===== config.mk =====
export PLATFORM = asap7
export DESIGN_NAME = axis_frame_arbiter
export DESIGN_NICKNAME = d
export VERILOG_FILES = /design/src/rtl/axis_frame_arbiter.sv
export SDC_FILE = /design/constraint.sdc
export NUM_CORES = 1
export LEC_CHECK = 0
export BUFFER_PORTS_ARGS = -buffer_cell BUFx2_ASAP7_75t_R
export CAP_MARGIN = 40
export CORE_MARGIN = 0.5
export CORE_UTILIZATION = 40
export CORNER = TC
export CTS_CLUSTER_DIAMETER = 8
export DETAILED_ROUTE_END_ITERATION = 10
export PLACE_DENSITY = 0.95
export REMOVE_ABC_BUFFERS = 1
export SYNTH_ARGS = -nofsm -noshare
export SYNTH_HDL_FRONTEND = slang
export SYNTH_SLANG_ARGS = --single-unit

===== constraint.sdc =====
# times in ps, capacitances in fF
create_clock -name clk_i -period 540 [get_ports clk_i]
set_input_delay 54 -clock clk_i [delete_from_list [all_inputs] [get_ports clk_i]]
set_output_delay 54 -clock clk_i [all_outputs]
set_load 1 [all_outputs]

===== src/rtl/axis_frame_arbiter.sv =====
// -----------------------------------------------------------------------------
// axis_frame_arbiter
//
// Merges NUM_SRC AXI-stream sources onto one output stream, one whole frame at
// a time. Arbitration is round-robin and happens only while idle, so every
// frame costs one bubble cycle before its first beat. Once a source is granted
// it owns the output until its last beat transfers, even if its valid drops.
//
// Ports:
//   clk_i, rst_i           clock and synchronous active-high reset
//   axis_s_data_i          source data, source k at [k*DATA_BITS +: DATA_BITS]
//   axis_s_valid_i/last_i  per-source valid and frame end
//   axis_s_ready_o         per-source ready (only the granted bit can be high)
//   axis_m_*               merged output stream
//   axis_m_id_o            granted source index (0 while idle)
//   busy_o                 high while a frame is granted
//   frame_cnt_o            completed frames per source, 16 bits each
//   beat_cnt_o             beats in the current frame
//
// Build option:
//   AXIS_FRAME_ARBITER_STATS_EN  when defined, builds the saturating frame and
//                                beat counters; otherwise both read 0.
// -----------------------------------------------------------------------------
module axis_frame_arbiter #(
    parameter int NUM_SRC   = 4,
    parameter int DATA_BITS = 8,
    parameter int ID_BITS   = 2
) (
    input  logic                         clk_i,
    input  logic                         rst_i,
    input  logic [NUM_SRC*DATA_BITS-1:0] axis_s_data_i,
    input  logic [NUM_SRC-1:0]           axis_s_valid_i,
    input  logic [NUM_SRC-1:0]           axis_s_last_i,
    output logic [NUM_SRC-1:0]           axis_s_ready_o,
    output logic [DATA_BITS-1:0]         axis_m_data_o,
    output logic                         axis_m_valid_o,
    input  logic                         axis_m_ready_i,
    output logic                         axis_m_last_o,
    output logic [ID_BITS-1:0]           axis_m_id_o,
    output logic                         busy_o,
    output logic [NUM_SRC*16-1:0]        frame_cnt_o,
    output logic [15:0]                  beat_cnt_o
);

    typedef enum logic [0:0] {
        ST_IDLE = 1'b0,
        ST_XFER = 1'b1
    } state_e;

    state_e               state_q, state_d;
    logic [ID_BITS-1:0]   grant_q, grant_d;
    logic [ID_BITS-1:0]   rr_ptr_q, rr_ptr_d;

    logic [NUM_SRC-1:0]   valid_rot_s;
    logic [ID_BITS:0]     pick_off_s;
    logic [ID_BITS:0]     pick_sum_s;
    logic [ID_BITS-1:0]   pick_idx_s;
    logic [DATA_BITS-1:0] src_data_s [NUM_SRC];
    logic                 xfer_s;
    logic                 last_beat_s;

    // Round-robin pick: rotate the requests so rr_ptr sits at bit 0, take the
    // lowest set bit, then rotate the offset back into a source index.
    always_comb begin
        valid_rot_s = NUM_SRC'({axis_s_valid_i, axis_s_valid_i} >> rr_ptr_q);
        pick_off_s  = '0;
        for (int i = NUM_SRC - 1; i >= 0; i--) begin
            if (valid_rot_s[i]) begin
                pick_off_s = (ID_BITS+1)'(i);
            end else begin
                pick_off_s = pick_off_s;
            end
        end
        pick_sum_s = {1'b0, rr_ptr_q} + pick_off_s;
        if (pick_sum_s >= (ID_BITS+1)'(NUM_SRC)) begin
            pick_idx_s = ID_BITS'(pick_sum_s - (ID_BITS+1)'(NUM_SRC));
        end else begin
            pick_idx_s = pick_sum_s[ID_BITS-1:0];
        end
    end

    // Unpack the flat source data bus into one word per source.
    always_comb begin
        for (int k = 0; k < NUM_SRC; k++) begin
            src_data_s[k] = axis_s_data_i[k*DATA_BITS +: DATA_BITS];
        end
    end

    // Output steering: everything is quiet in IDLE; in XFER the granted source
    // is wired straight through and only its ready may rise.
    always_comb begin
        axis_m_data_o  = '0;
        axis_m_valid_o = 1'b0;
        axis_m_last_o  = 1'b0;
        axis_s_ready_o = '0;
        axis_m_id_o    = '0;
        busy_o         = 1'b0;
        if (state_q == ST_XFER) begin
            axis_m_data_o           = src_data_s[grant_q];
            axis_m_valid_o          = axis_s_valid_i[grant_q];
            axis_m_last_o           = axis_s_last_i[grant_q];
            axis_s_ready_o[grant_q] = axis_m_ready_i;
            axis_m_id_o             = grant_q;
            busy_o                  = 1'b1;
        end else begin
            busy_o = 1'b0;
        end
    end

    assign xfer_s      = axis_m_valid_o & axis_m_ready_i;
    assign last_beat_s = xfer_s & axis_m_last_o;

    // Next-state logic: arbitrate only in IDLE, release only on the last beat.
    always_comb begin
        state_d  = state_q;
        grant_d  = grant_q;
        rr_ptr_d = rr_ptr_q;
        case (state_q)
            ST_IDLE: begin
                if (|axis_s_valid_i) begin
                    state_d = ST_XFER;
                    grant_d = pick_idx_s;
                end else begin
                    state_d = ST_IDLE;
                end
            end
            ST_XFER: begin
                if (last_beat_s) begin
                    state_d = ST_IDLE;
                    if (grant_q == ID_BITS'(NUM_SRC - 1)) begin
                        rr_ptr_d = '0;
                    end else begin
                        rr_ptr_d = grant_q + ID_BITS'(1);
                    end
                end else begin
                    state_d = ST_XFER;
                end
            end
            default: begin
                state_d = ST_IDLE;
            end
        endcase
    end

    // State, grant and round-robin pointer registers.
    always_ff @(posedge clk_i) begin
        if (rst_i) begin
            state_q  <= ST_IDLE;
            grant_q  <= '0;
            rr_ptr_q <= '0;
        end else begin
            state_q  <= state_d;
            grant_q  <= grant_d;
            rr_ptr_q <= rr_ptr_d;
        end
    end

`ifdef AXIS_FRAME_ARBITER_STATS_EN
    logic [NUM_SRC-1:0][15:0] frame_cnt_q;
    logic [15:0]              beat_cnt_q;
    logic                     beat_clr_q;

    // Saturating statistics. The beat count keeps the final frame length
    // visible for one cycle after the last beat, then clears.
    always_ff @(posedge clk_i) begin
        if (rst_i) begin
            frame_cnt_q <= '0;
            beat_cnt_q  <= 16'd0;
            beat_clr_q  <= 1'b0;
        end else begin
            beat_clr_q <= last_beat_s;
            if (beat_clr_q) begin
                beat_cnt_q <= 16'd0;
            end else if (xfer_s && (beat_cnt_q != 16'hFFFF)) begin
                beat_cnt_q <= beat_cnt_q + 16'd1;
            end else begin
                beat_cnt_q <= beat_cnt_q;
            end
            for (int k = 0; k < NUM_SRC; k++) begin
                if (last_beat_s && (grant_q == ID_BITS'(k)) && (frame_cnt_q[k] != 16'hFFFF)) begin
                    frame_cnt_q[k] <= frame_cnt_q[k] + 16'd1;
                end else begin
                    frame_cnt_q[k] <= frame_cnt_q[k];
                end
            end
        end
    end

    assign frame_cnt_o = frame_cnt_q;
    assign beat_cnt_o  = beat_cnt_q;
`else
    assign frame_cnt_o = '0;
    assign beat_cnt_o  = 16'd0;
`endif

endmodule


Word level (Yosys, flattened, before mapping)
Cells that the tools add are included.
Word-level totals
  input bits: 43
  logic and storage cells: 45
  output and inout port bits: 97
  register bits: 5
Operators by class
  magnitude comparators: 4
  reductions and logical operators: 4
  add/subtract/negate cells: 3
  shift-type cells: 1
  bitwise logic cells: 5
  mux-type cells: 24
  equality and inequality tests: 1
Operators by type and width (count)
  8-bit two-way mux: 3
  8-bit binary-select mux with 2-bit select: 1
  2-bit two-way mux: 5
  1-bit two-way mux: 8
  8-bit by 2-bit >> shifter with 4-bit output: 1
  3-bit greater-or-equal comparator, second input constant: 2
  3-bit two-way mux: 2
  4-bit bitwise AND: 1
  1-bit binary-select mux with 2-bit select: 2
  4-bit two-way mux: 1
  2-bit AND reduction: 2
  4-bit OR reduction: 1
  2-bit by 3-bit adder with 3-bit output: 1
  2-bit by 3-bit less-than comparator with 1-bit output, second input constant: 1
  2-bit NOT with 3-bit output: 1
  2-bit by 1-bit adder with 2-bit output, second input constant: 1
  1-bit bitwise AND: 2
  1-bit demux with 2-bit select: 1
  2-bit equality test, second input constant: 1
  2-bit by 1-bit greater-or-equal comparator with 1-bit output, second input constant: 1
  1-bit one-hot mux with 2 select lines: 1
  2-bit by 1-bit subtractor with 2-bit output, second input constant: 1
  1-bit logical AND: 1
  1-bit NOT: 1

Logic depth before layout (Yosys ltp)
Gate-level depths: netlist of run 1.
  depth after elaboration: 8
  mapped depth: 6
  depth with buffers taken out: 5

Least setup slack after synthesis of run 1
No wires, ideal clock.
  path type: reg-to-output
  from: register grant_q[1]
  to: output port axis_m_data_o[1]
  arrival time: 222.5 ps
  setup slack: 263.5 ps
  path buffers: 3
  stages on the path, launching flop included: 7
  data required time: 486.0 ps
  cell sequence: DFFHQNx1 -> BUFx4f -> BUFx3 -> BUFx2 -> AND2x2 -> AO21x1 -> OA211x2
On the way
  word-level cells in the longest chain between the ends: 5
RTL lines
  start, declared: RTL line 51  | logic [ID_BITS-1:0] grant_q, grant_d;
  start signal, assigned: RTL line 153  | grant_q <= grant_d;
  2-bit NOT with 3-bit output (implied by the code): RTL line 99  | axis_m_data_o = src_data_s[grant_q];
  8-bit binary-select mux with 2-bit select: RTL line 99
  8-bit two-way mux (implied by the code) (2 in a row): RTL line 99
  8-bit two-way mux: RTL line 98  | if (state_q == ST_XFER) begin
  end, declared: RTL line 35  | output logic [DATA_BITS-1:0] axis_m_data_o,
No other way between the ends. The select of a mux whose other input is x is not followed.

Worst setup path after layout of run 1
  from: register grant_q[1]
  to: output port axis_m_data_o[2]
The elaborated chain is that of the path after synthesis.

==> qor.yml, run 1 <==
dieHeight_um: 7.84
crit_arrival_ps: 368
dp_hpwl_um: 331
hold_violations: 0
cp.required_ps: 486
cap_violations: 0
critPathLaunchType: "flop"
postCtsHoldBufs: 0
min_from: "rst_i"
grt_pass1_wl_um: 605
wl_m2_um: 134
io_buffers: 59
gp_congestion: 0.503
timing.rr.start: "grant_q[1]$_SDFFE_PP0P_"
start_util_pct: 41.0
wl_m4_um: 49
cts_tree: "done"
die-width_um: 7.84
grtUsageTotal_pct: 7.69
clockRootBuffer: "BUFx2"
ys_ff_latch: 5
wl_m3_um: 160
p_per_area_nw_per_um2: 3260
syn_to_final_growth_pct: 15.0
vias: 1625
worstSetupPathType: "reg2out"
avgSynthCellArea_um2: 0.0903
synth-xor-area-share_pct: 0.858
worst_slew_pin_slew_ps: 209
maxSlewViolCount: 0
r2r-end: "rr_ptr_q[0]$_SDFFE_PP0P_"
synth_comb_area_leader: "buffers and inverters"
ioPinCount: 140
yosys_warnings: 1
htreeDepth: 1
antennaDiodeCount: 0
drt-total-wl_um: 387
clk_latency_ps: 35
ir_drop_v: 0.000773
outcome: "finished, final reports clean"
yosysTopAreaCellShare_pct: 33.5
slew_headroom_pct: 34.8
postRouteAntennaNets: 0
fmax_mhz: 2370
p_leak_nw: 15.1
synth_cell_type_count: 31
dp_cells: 305
cts.sinks: 5
fin_tns_setup_ps: 0
min_to: "state_q$_SDFF_PP0_"
dieArea_um2: 61.4
layout_min_cycle_time_ps: 422
grt_setup_unrepaired: "false"
grt.overflow.total: 0
wire_per_inst_um: 1.25
first_iter_violations: 21
rr_worst_depth: 5
vias_per_cell: 5.26
drc: 0
clkSlewWorstSetupHoldPaths_ps: 12
netlist_top_cells_area: "BUFx2, AO21x1, OA211x2, AND2x2, DFFHQNx1"
synth_cells: 207
fin_nets: 303
finClkSkew_ps: 1.54
cts_setup_buffers: 0
grt_pass1_vias: 1613
clk_path_buf_depth: 2
yosysSeqAreaShare_pct: 7.80
synth_compound_area_share_pct: 27.0
r2r_setup_slack_ps: 199
cp_max_fo: 30
fin_crit_sh_pct: 78.2
grt_max_degree: 31
numCtsBuffers: 3
first_pass_iters: 3
yosysTopAreaCell: "BUFx2"
setup_viol: 0
drive_gt1_share_pct: 42.9
yosys.area_share.simple_pct: 24.5
fin_cells: 309
holdPathStages: 2
synthAdderAreaFrac_pct: 0.702
min-delay-path-class: "in2reg"
synth_area_um2: 18.7
cts-resized-gates: 0
rows: 25
crit_path_end_kind: "output port"
fp.coreArea_um2: 45.6
## registers in the layout (all words and copies together), names as in the netlist
register	count
grant_q	2
rr_ptr_q	2
state_q	1
## final cells by class
cell class,count,area (um^2)
Clock buffer,4,0.292
Fill cell,275,24.1
Inverter,12,0.569
Multi-Input combinational cell,99,9.91
Sequential cell,5,1.46
Tap cell,50,1.46
Tie cell,80,3.50
Timing Repair Buffer,59,4.30
## per-stage QoR
stage	util [%]	instance area, um^2	setup slack (ps)	hold WS (ps)	total power, W
3_5_place_dp	46.5	21.2	159	73.7	0.0000582
4_1_cts	47.2	21.5	120	34.8	0.0000699
6_report	47.2	21.5	118	35.4	0.0000700
2_1_floorplan	-	15.4	212	49.7	0.0000455
5_1_grt	47.2	21.5	101	34.4	0.0000735
3_3_place_gp	46.5	21.2	165	73.3	0.0000576
## routing by layer
| layer | part of all wire [%] | vias to the layer above | track usage, % |
|---|---|---|---|
| M1 | - | 629 | - |
| M7 | 0 | - | 0 |
| M4 | 13 | 69 | 2.25 |
| M5 | 11 | 0 | 5.22 |
| M6 | 0 | 0 | 0 |
| M2 | 35 | 736 | 16.3 |
| M3 | 41 | 191 | 13.9 |
## worst max-delay path: stages, from the launching register on
cell	delay (ps)
DFFHQNx1	136
INVx2	71
AO21x1	39
OR2x2	22
OA211x2	36
BUFx2	21
## where the power goes
| group | total, W | internal, W | switching (W) |
|---|---|---|---|
| Clock | 0.0000117 | 0.00000740 | 0.00000432 |
| Sequential | 0.0000172 | 0.0000127 | 0.00000454 |
| Combinational | 0.0000410 | 0.0000224 | 0.0000186 |
## synthesized netlist by cell type
cell type / n
AO22x1: 3
AO222x2: 1
AO32x1: 1
DFFHQNx1: 5
AO21x2: 2
MAJx2: 1
AO221x1: 1
BUFx4f: 1
NAND2x1: 6
AO21x1: 19
AND3x1: 4
AOI22x1: 1
OA21x2: 1
OR4x1: 2
AND2x2: 17
OR2x2: 10
INVx2: 1
TIELOx1: 1
BUFx6f: 1
NOR3x1: 1
NOR2x1: 6
OA211x2: 13
INVx3: 1
XOR2x2: 1
OR3x1: 4
AND4x1: 1
AOI211x1: 2
INVx1: 10
BUFx2: 86
BUFx3: 2
OAI21x1: 2
## kinds of logic (layout without fill, tap and decap cells)
kind of cell,count (synthesis),after routing
flops,5,5
xor+xnor,1,1
buf+inv,102,75
compound gates,46,46
other cells,1,80
simple gates,51,51
fa+ha+maj,1,1
## how the worst max path moves through the flow
| stage | slack [ps] | startpoint | endpoint | cells after the start |
|---|---|---|---|---|
| floorplan | 212 | grant_q[1]$_SDFFE_PP0P_ | axis_m_data_o[0] | 4 |
| global placement | 165 | grant_q[1]$_SDFFE_PP0P_ | axis_m_data_o[2] | 5 |
| detailed placement | 159 | grant_q[1]$_SDFFE_PP0P_ | axis_m_data_o[2] | 5 |
| CTS | 120 | grant_q[1]$_SDFFE_PP0P_ | axis_m_data_o[2] | 5 |
| global route | 101 | grant_q[1]$_SDFFE_PP0P_ | axis_m_data_o[2] | 5 |
| finish | 118 | grant_q[1]$_SDFFE_PP0P_ | axis_m_data_o[2] | 5 |
## layout by cell type (no fill, tap or decap), drive strengths merged
cell type / instances
OR4: 2
NOR3: 1
INV: 12
AO221: 1
BUF: 63
AND2: 17
AOI22: 1
AND4: 1
NOR2: 6
AOI211: 2
AO222: 1
AO21: 21
OAI21: 2
DFFHQN: 5
OA21: 1
TIELO: 80
OR2: 10
MAJ: 1
XOR2: 1
OR3: 4
NAND2: 6
AND3: 4
AO32: 1
AO22: 3
OA211: 13
(Power assumes the default switching activity.)
==> run 2, diff against run 1 <==
ABC_AREA = 1   (was unset)
PLACE_DENSITY = 0.93   (was 0.95)
clock period = 440 ps   (was 540 ps; I/O delays follow)
==> run 2 against run 1 <==
Sequential power rose by 11%. Clock-buffer cell count is the same. Worst hold slack improved by 4.6 ps. Largest cell class unchanged. Critical path type unchanged. Non-clock buffer count stayed put. Critical path depth unchanged. Sequential share of layout area fell by 0.65 points. Register-to-register slack got worse by 73 ps. Largest power group unchanged. Clock power grew 25%. Die area increased by 12%. Area after synthesis increased by 14%. Final cell count grew 3.6%. Power increased by 26%.
==> qor.yml, run 2 <==
cts_setup_buffers: 0
yosysTopAreaCell: "BUFx2"
rows: 26
wl_m3_um: 167
clk_path_buf_depth: 2
final_common_cell: "TIELOx1"
fin_nets: 312
gp_congestion: 0.503
crit_path_end_kind: "output port"
fmax_mhz: 3060
cts.sinks: 5
fin_crit_sh_pct: 74.4
yosysTopAreaCellShare_pct: 28.3
grt_pass1_vias: 1594
reg.largest.list: "grant_q: 2 flops, rr_ptr_q: 2 flops, state_q: 1 flops"
post-synth-top-count-cell: "BUFx2"
fin_tns_setup_ps: 0
cp.required_ps: 396
synth_cell_type_count: 27
power.switching_w: 0.0000397
r2r_setup_slack_ps: 126
clk_latency_ps: 35
finClkSkew_ps: 1.42
synthFlopType: "DFFHQNx1"
worst_slew_pin_slew_ps: 177
ys_ff_latch: 5
numCtsBuffers: 3
dp_hpwl_um: 375
holdWs_ps: 40.0
layout_min_cycle_time_ps: 327
outcome: "finished, final reports clean"
hold_violations: 0
grt.overflow.total: 0
vias_per_cell: 5.21
cap_violations: 0
dieHeight_um: 8.30
clockRootBuffer: "BUFx2"
p_per_area_nw_per_um2: 3720
io_buffers: 59
min-delay-path-class: "in2reg"
drc: 0
postRouteAntennaNets: 0
p_comb_share_pct: 61.8
grt_pass1_wl_um: 662
die-width_um: 8.30
postCtsHoldBufs: 0
clkSlewWorstSetupHoldPaths_ps: 12
setup_viol: 0
wire_per_inst_um: 1.33
wl_m2_um: 135
drive_gt1_share_pct: 36.2
grtUsageTotal_pct: 7.39
p_leak_nw: 16.3
top_layer_used: "M5"
yosys_warnings: 1
netlist_top_cells_area: "BUFx2, AO22x1, AOI21x1, DFFHQNx1, NOR2x1"
antennaDiodeCount: 0
p_seq_share_pct: 21.6
worstSetupPathType: "reg2out"
ir_drop_v: 0.000946
first_iter_violations: 22
wl_m4_um: 84
cts-resized-gates: 0
maxSlewViolCount: 0
start_util_pct: 42.0
grt_setup_unrepaired: "false"
dieArea_um2: 69.0
critPathLaunchType: "flop"
p_int_w: 0.0000486
netlist_top_cells_count: "BUFx2, AO22x1, NOR2x1"
fp.coreArea_um2: 50.8
swShare_pct: 44.9
avgSynthCellArea_um2: 0.0993
ioPinCount: 140
drt-total-wl_um: 426
vias: 1667
synth_cells: 215
crit_arrival_ps: 283
synth_area_um2: 21.3
grt_max_degree: 15
ys_async_sr_fraction_pct: 0
clock_power_share_pct: 16.5
cts_tree: "done"
first_pass_iters: 3
htreeDepth: 1
syn_to_final_growth_pct: 11.4
layout_common_cells: "TIELOx1, BUFx2, AO22x1, NOR2x1, AOI21x1"
slew_headroom_pct: 44.8
cp_max_fo: 12
yosysSeqAreaShare_pct: 6.83
run 2: metrics by stage:
step	worst slack [ps]	util [%]	cell area, um^2	instances	power [W]
finish	113	46.8	23.8	320	0.0000884
CTS	111	46.8	23.8	320	0.0000883
detailed placement	121	46.2	23.5	316	0.0000738
floorplan	136	-	17.7	205	0.0000583
global route	102	46.8	23.8	320	0.0000924
global placement	126	46.2	23.5	316	0.0000731
run 2: final timing paths:
path / startpoint / to / depth (start not counted)
max: grant_q[0]$_SDFFE_PP0P_ / axis_m_valid_o / 5
min: rst_i / state_q$_SDFF_PP0_ / 3
max reg2reg: rr_ptr_q[0]$_SDFFE_PP0P_ / grant_q[1]$_SDFFE_PP0P_ / 8
min reg2reg: grant_q[1]$_SDFFE_PP0P_ / grant_q[1]$_SDFFE_PP0P_ / 2
run 2: layer usage:
layer  global-route usage, %  up-vias
M1                         -      649
M3                      13.4      186
M4                      3.00       56
M2                      16.0      776
M6                         0        0
M7                         0        -
M5                      3.84        0
run 2: kinds of logic (layout without fill, tap and decap cells):
kind of cell           after synthesis  after routing  share of synthesized area (%)
buffers and inverters              105             79                           37.9
AO/OA/AOI/OAI                       58             58                           31.9
other                                1             80                          0.205
AND/OR/NAND/NOR                     46             46                           23.2
flip-flops                           5              5                           6.83
run 2: power groups by stage:
stage               registers [W]  logic (W)  clock network (W)
global route            0.0000193  0.0000577          0.0000154
CTS                     0.0000192  0.0000544          0.0000147
detailed placement      0.0000195  0.0000543                  0
global placement        0.0000194  0.0000537                  0
floorplan               0.0000192  0.0000392                  0
finish                  0.0000191  0.0000547          0.0000146
run 2: worst max-delay path, cell delays in order, from the launching register on:
cell and delay [ps]:
DFFHQNx1 83, NOR2x1 58, AO22x1 45, NOR2x1 22, NOR2x1 13, BUFx2 24
run 2: final cells by class:
type,instances,area (um^2)
Clock buffer,4,0.292
Tie cell,80,3.50
Fill cell,295,27.0
Tap cell,52,1.52
Sequential cell,5,1.46
Multi-Input combinational cell,104,11.8
Timing Repair Buffer,59,4.30
Inverter,16,0.962
==> run 3, diff against run 2 <==
CORE_UTILIZATION = 37   (was 40)
PLACE_DENSITY = 0.91   (was 0.93)
clock period = 290 ps   (was 440 ps; I/O delays follow)
==> run 3 against run 2 <==
Sequential share of layout area down 0.12 points. Critical path depth increased by 1. Sequential cell count did not move. Largest power group unchanged. Worst setup slack worse by 100 ps. Final cell count rose by 2.5%.
==> qor.yml, run 3 (synthesis gave the netlist of run 2 again) <==
outcome: "finished, final reports clean"
p_per_area_nw_per_um2: 5640
clockRootBuffer: "BUFx2"
start_util_pct: 39.0
grt_pass1_wl_um: 712
cp.required_ps: 261
clk_latency_ps: 36
cpPeakStageDelay_ps: 80
regArea_um2: 1.47
postRouteAntennaNets: 0
finClkSkew_ps: 1.87
ir_drop_v: 0.00104
dieArea_um2: 73.9
hold_violations: 0
cts_setup_buffers: 0
antennaDiodeCount: 0
crit_path_end_kind: "output port"
numCtsBuffers: 3
layout_common_cells: "TIELOx1, BUFx2, AO22x1, NOR2x1, AOI21x1"
vias: 1697
syn_to_final_growth_pct: 14.8
gp_congestion: 0.500
fin_crit_sh_pct: 96.1
dp_cells: 324
cts_tree: "done"
dieHeight_um: 8.60
fill_cells: 315
fin_tns_setup_ps: 0
fin_ws_ps: 11.3
place_ws_ps: 31.2
p_int_w: 0.0000766
grt_max_degree: 13
p_comb_share_pct: 64.7
cap_violations: 0
setup_viol: 0
worstSetupPathType: "reg2out"
slew_headroom_pct: 78.8
wire_per_inst_um: 1.30
clock_power_share_pct: 16.0
cp_max_fo: 11
fin_nets: 318
cts.sinks: 5
multiInputGateArea_um2: 11.9
fp.coreArea_um2: 54.7
fmax_mhz: 3590
cp_cell_sequence: "NAND2x2 -> INVx3 -> AO22x1 -> NOR2x1 -> NOR2x1 -> BUFx2"
rows: 27
dp_hpwl_um: 387
first_iter_violations: 15
drc: 0
power.switching_w: 0.0000617
crit_arrival_ps: 250
maxSlewViolCount: 0
worst_slew_pin_slew_ps: 68.0
drt-total-wl_um: 428
clkSlewWorstSetupHoldPaths_ps: 13
grt_setup_unrepaired: "false"
grtUsageTotal_pct: 7.17
die-width_um: 8.60
fin_cells: 328
postCtsHoldBufs: 0
crit_slowest_cell: "DFFHQNx2"
p_seq_share_pct: 19.3
clk_path_buf_depth: 2
crit_top_cell: "NOR2x1"
grt.overflow.total: 0
first_pass_iters: 3
swShare_pct: 44.6
io_buffers: 59
reg.largest.list: "grant_q: 2 flops, rr_ptr_q: 2 flops, state_q: 1 flops"
vias_per_cell: 5.17
critPathLaunchType: "flop"
layout_min_cycle_time_ps: 279
htreeDepth: 1
min-delay-path-class: "in2reg"
final_common_cell: "TIELOx1"
drive_gt1_share_pct: 38.7
p_leak_nw: 17.4
ioPinCount: 140
grt_pass1_vias: 1711
-- run 3: cell types whose count changed in the layout (fill, tap and decap cells not counted) --
cell / previous run / this run
INVx2: 5 / 4
NOR2x2: 3 / 5
BUFx3: 0 / 6
DFFHQNx1: 5 / 4
NOR2x1: 16 / 14
INVx3: 0 / 1
DFFHQNx2: 0 / 1
-- run 3: worst max-delay path, delay by kind of cell (launching register included) --
kind / cells / cell delay, ps
AND/OR/NAND/NOR: 3 / 58
buffers and inverters: 2 / 42
flip-flops: 1 / 80
AO/OA/AOI/OAI: 1 / 32
-- run 3: what timing repair did --
action	4_1_cts	5_1_grt
pin swaps	0	1
endpoints found under the setup margin	1	3
gates resized for setup	0	4
cloned	0	0
-- run 3: path summary, 6_finish.rpt --
kind,from,endpoint,slack [ps],depth (start not counted)
max,grant_q[0]$_SDFFE_PP0P_,axis_m_valid_o,11,6
max reg2reg,rr_ptr_q[0]$_SDFFE_PP0P_,grant_q[1]$_SDFFE_PP0P_,37,9
min,rst_i,grant_q[0]$_SDFFE_PP0P_,24,3
min reg2reg,grant_q[1]$_SDFFE_PP0P_,grant_q[1]$_SDFFE_PP0P_,93,3
-- run 3: power by group through the flow --
stage / sequential [W] / combinational, W / clock, W
finish: 0.0000267 / 0.0000894 / 0.0000222
global route: 0.0000269 / 0.0000943 / 0.0000232
CTS: 0.0000262 / 0.0000882 / 0.0000224
detailed placement: 0.0000267 / 0.0000881 / 0
global placement: 0.0000266 / 0.0000871 / 0
floorplan: 0.0000291 / 0.0000594 / 0
-- run 3: metrics by stage --
stage	instance area, um^2	util (%)	hold slack, ps	power, W
finish	24.5	44.8	24.5	0.000138
global route	24.5	44.8	25.8	0.000144
CTS	24.4	44.5	24.2	0.000137
detailed placement	24.1	44.0	64.0	0.000115
global placement	24.1	44.0	63.4	0.000114
floorplan	17.7	-	36.9	0.0000885
-- run 3: cell type report --
type / count / area share [%]
clock buffer: 4 / 1.19
inverter: 16 / 3.99
multi-input combinational: 104 / 48.4
sequential: 5 / 6.01
tap: 54 / 6.42
tie: 80 / 14.3
timing repair buffer: 65 / 19.7
-- run 3: layer usage --
layer	track usage, %	wire [um]
M4	3.52	72
M3	13.3	177
M6	0	0
M5	4.95	42
M2	13.5	136
M7	0	0
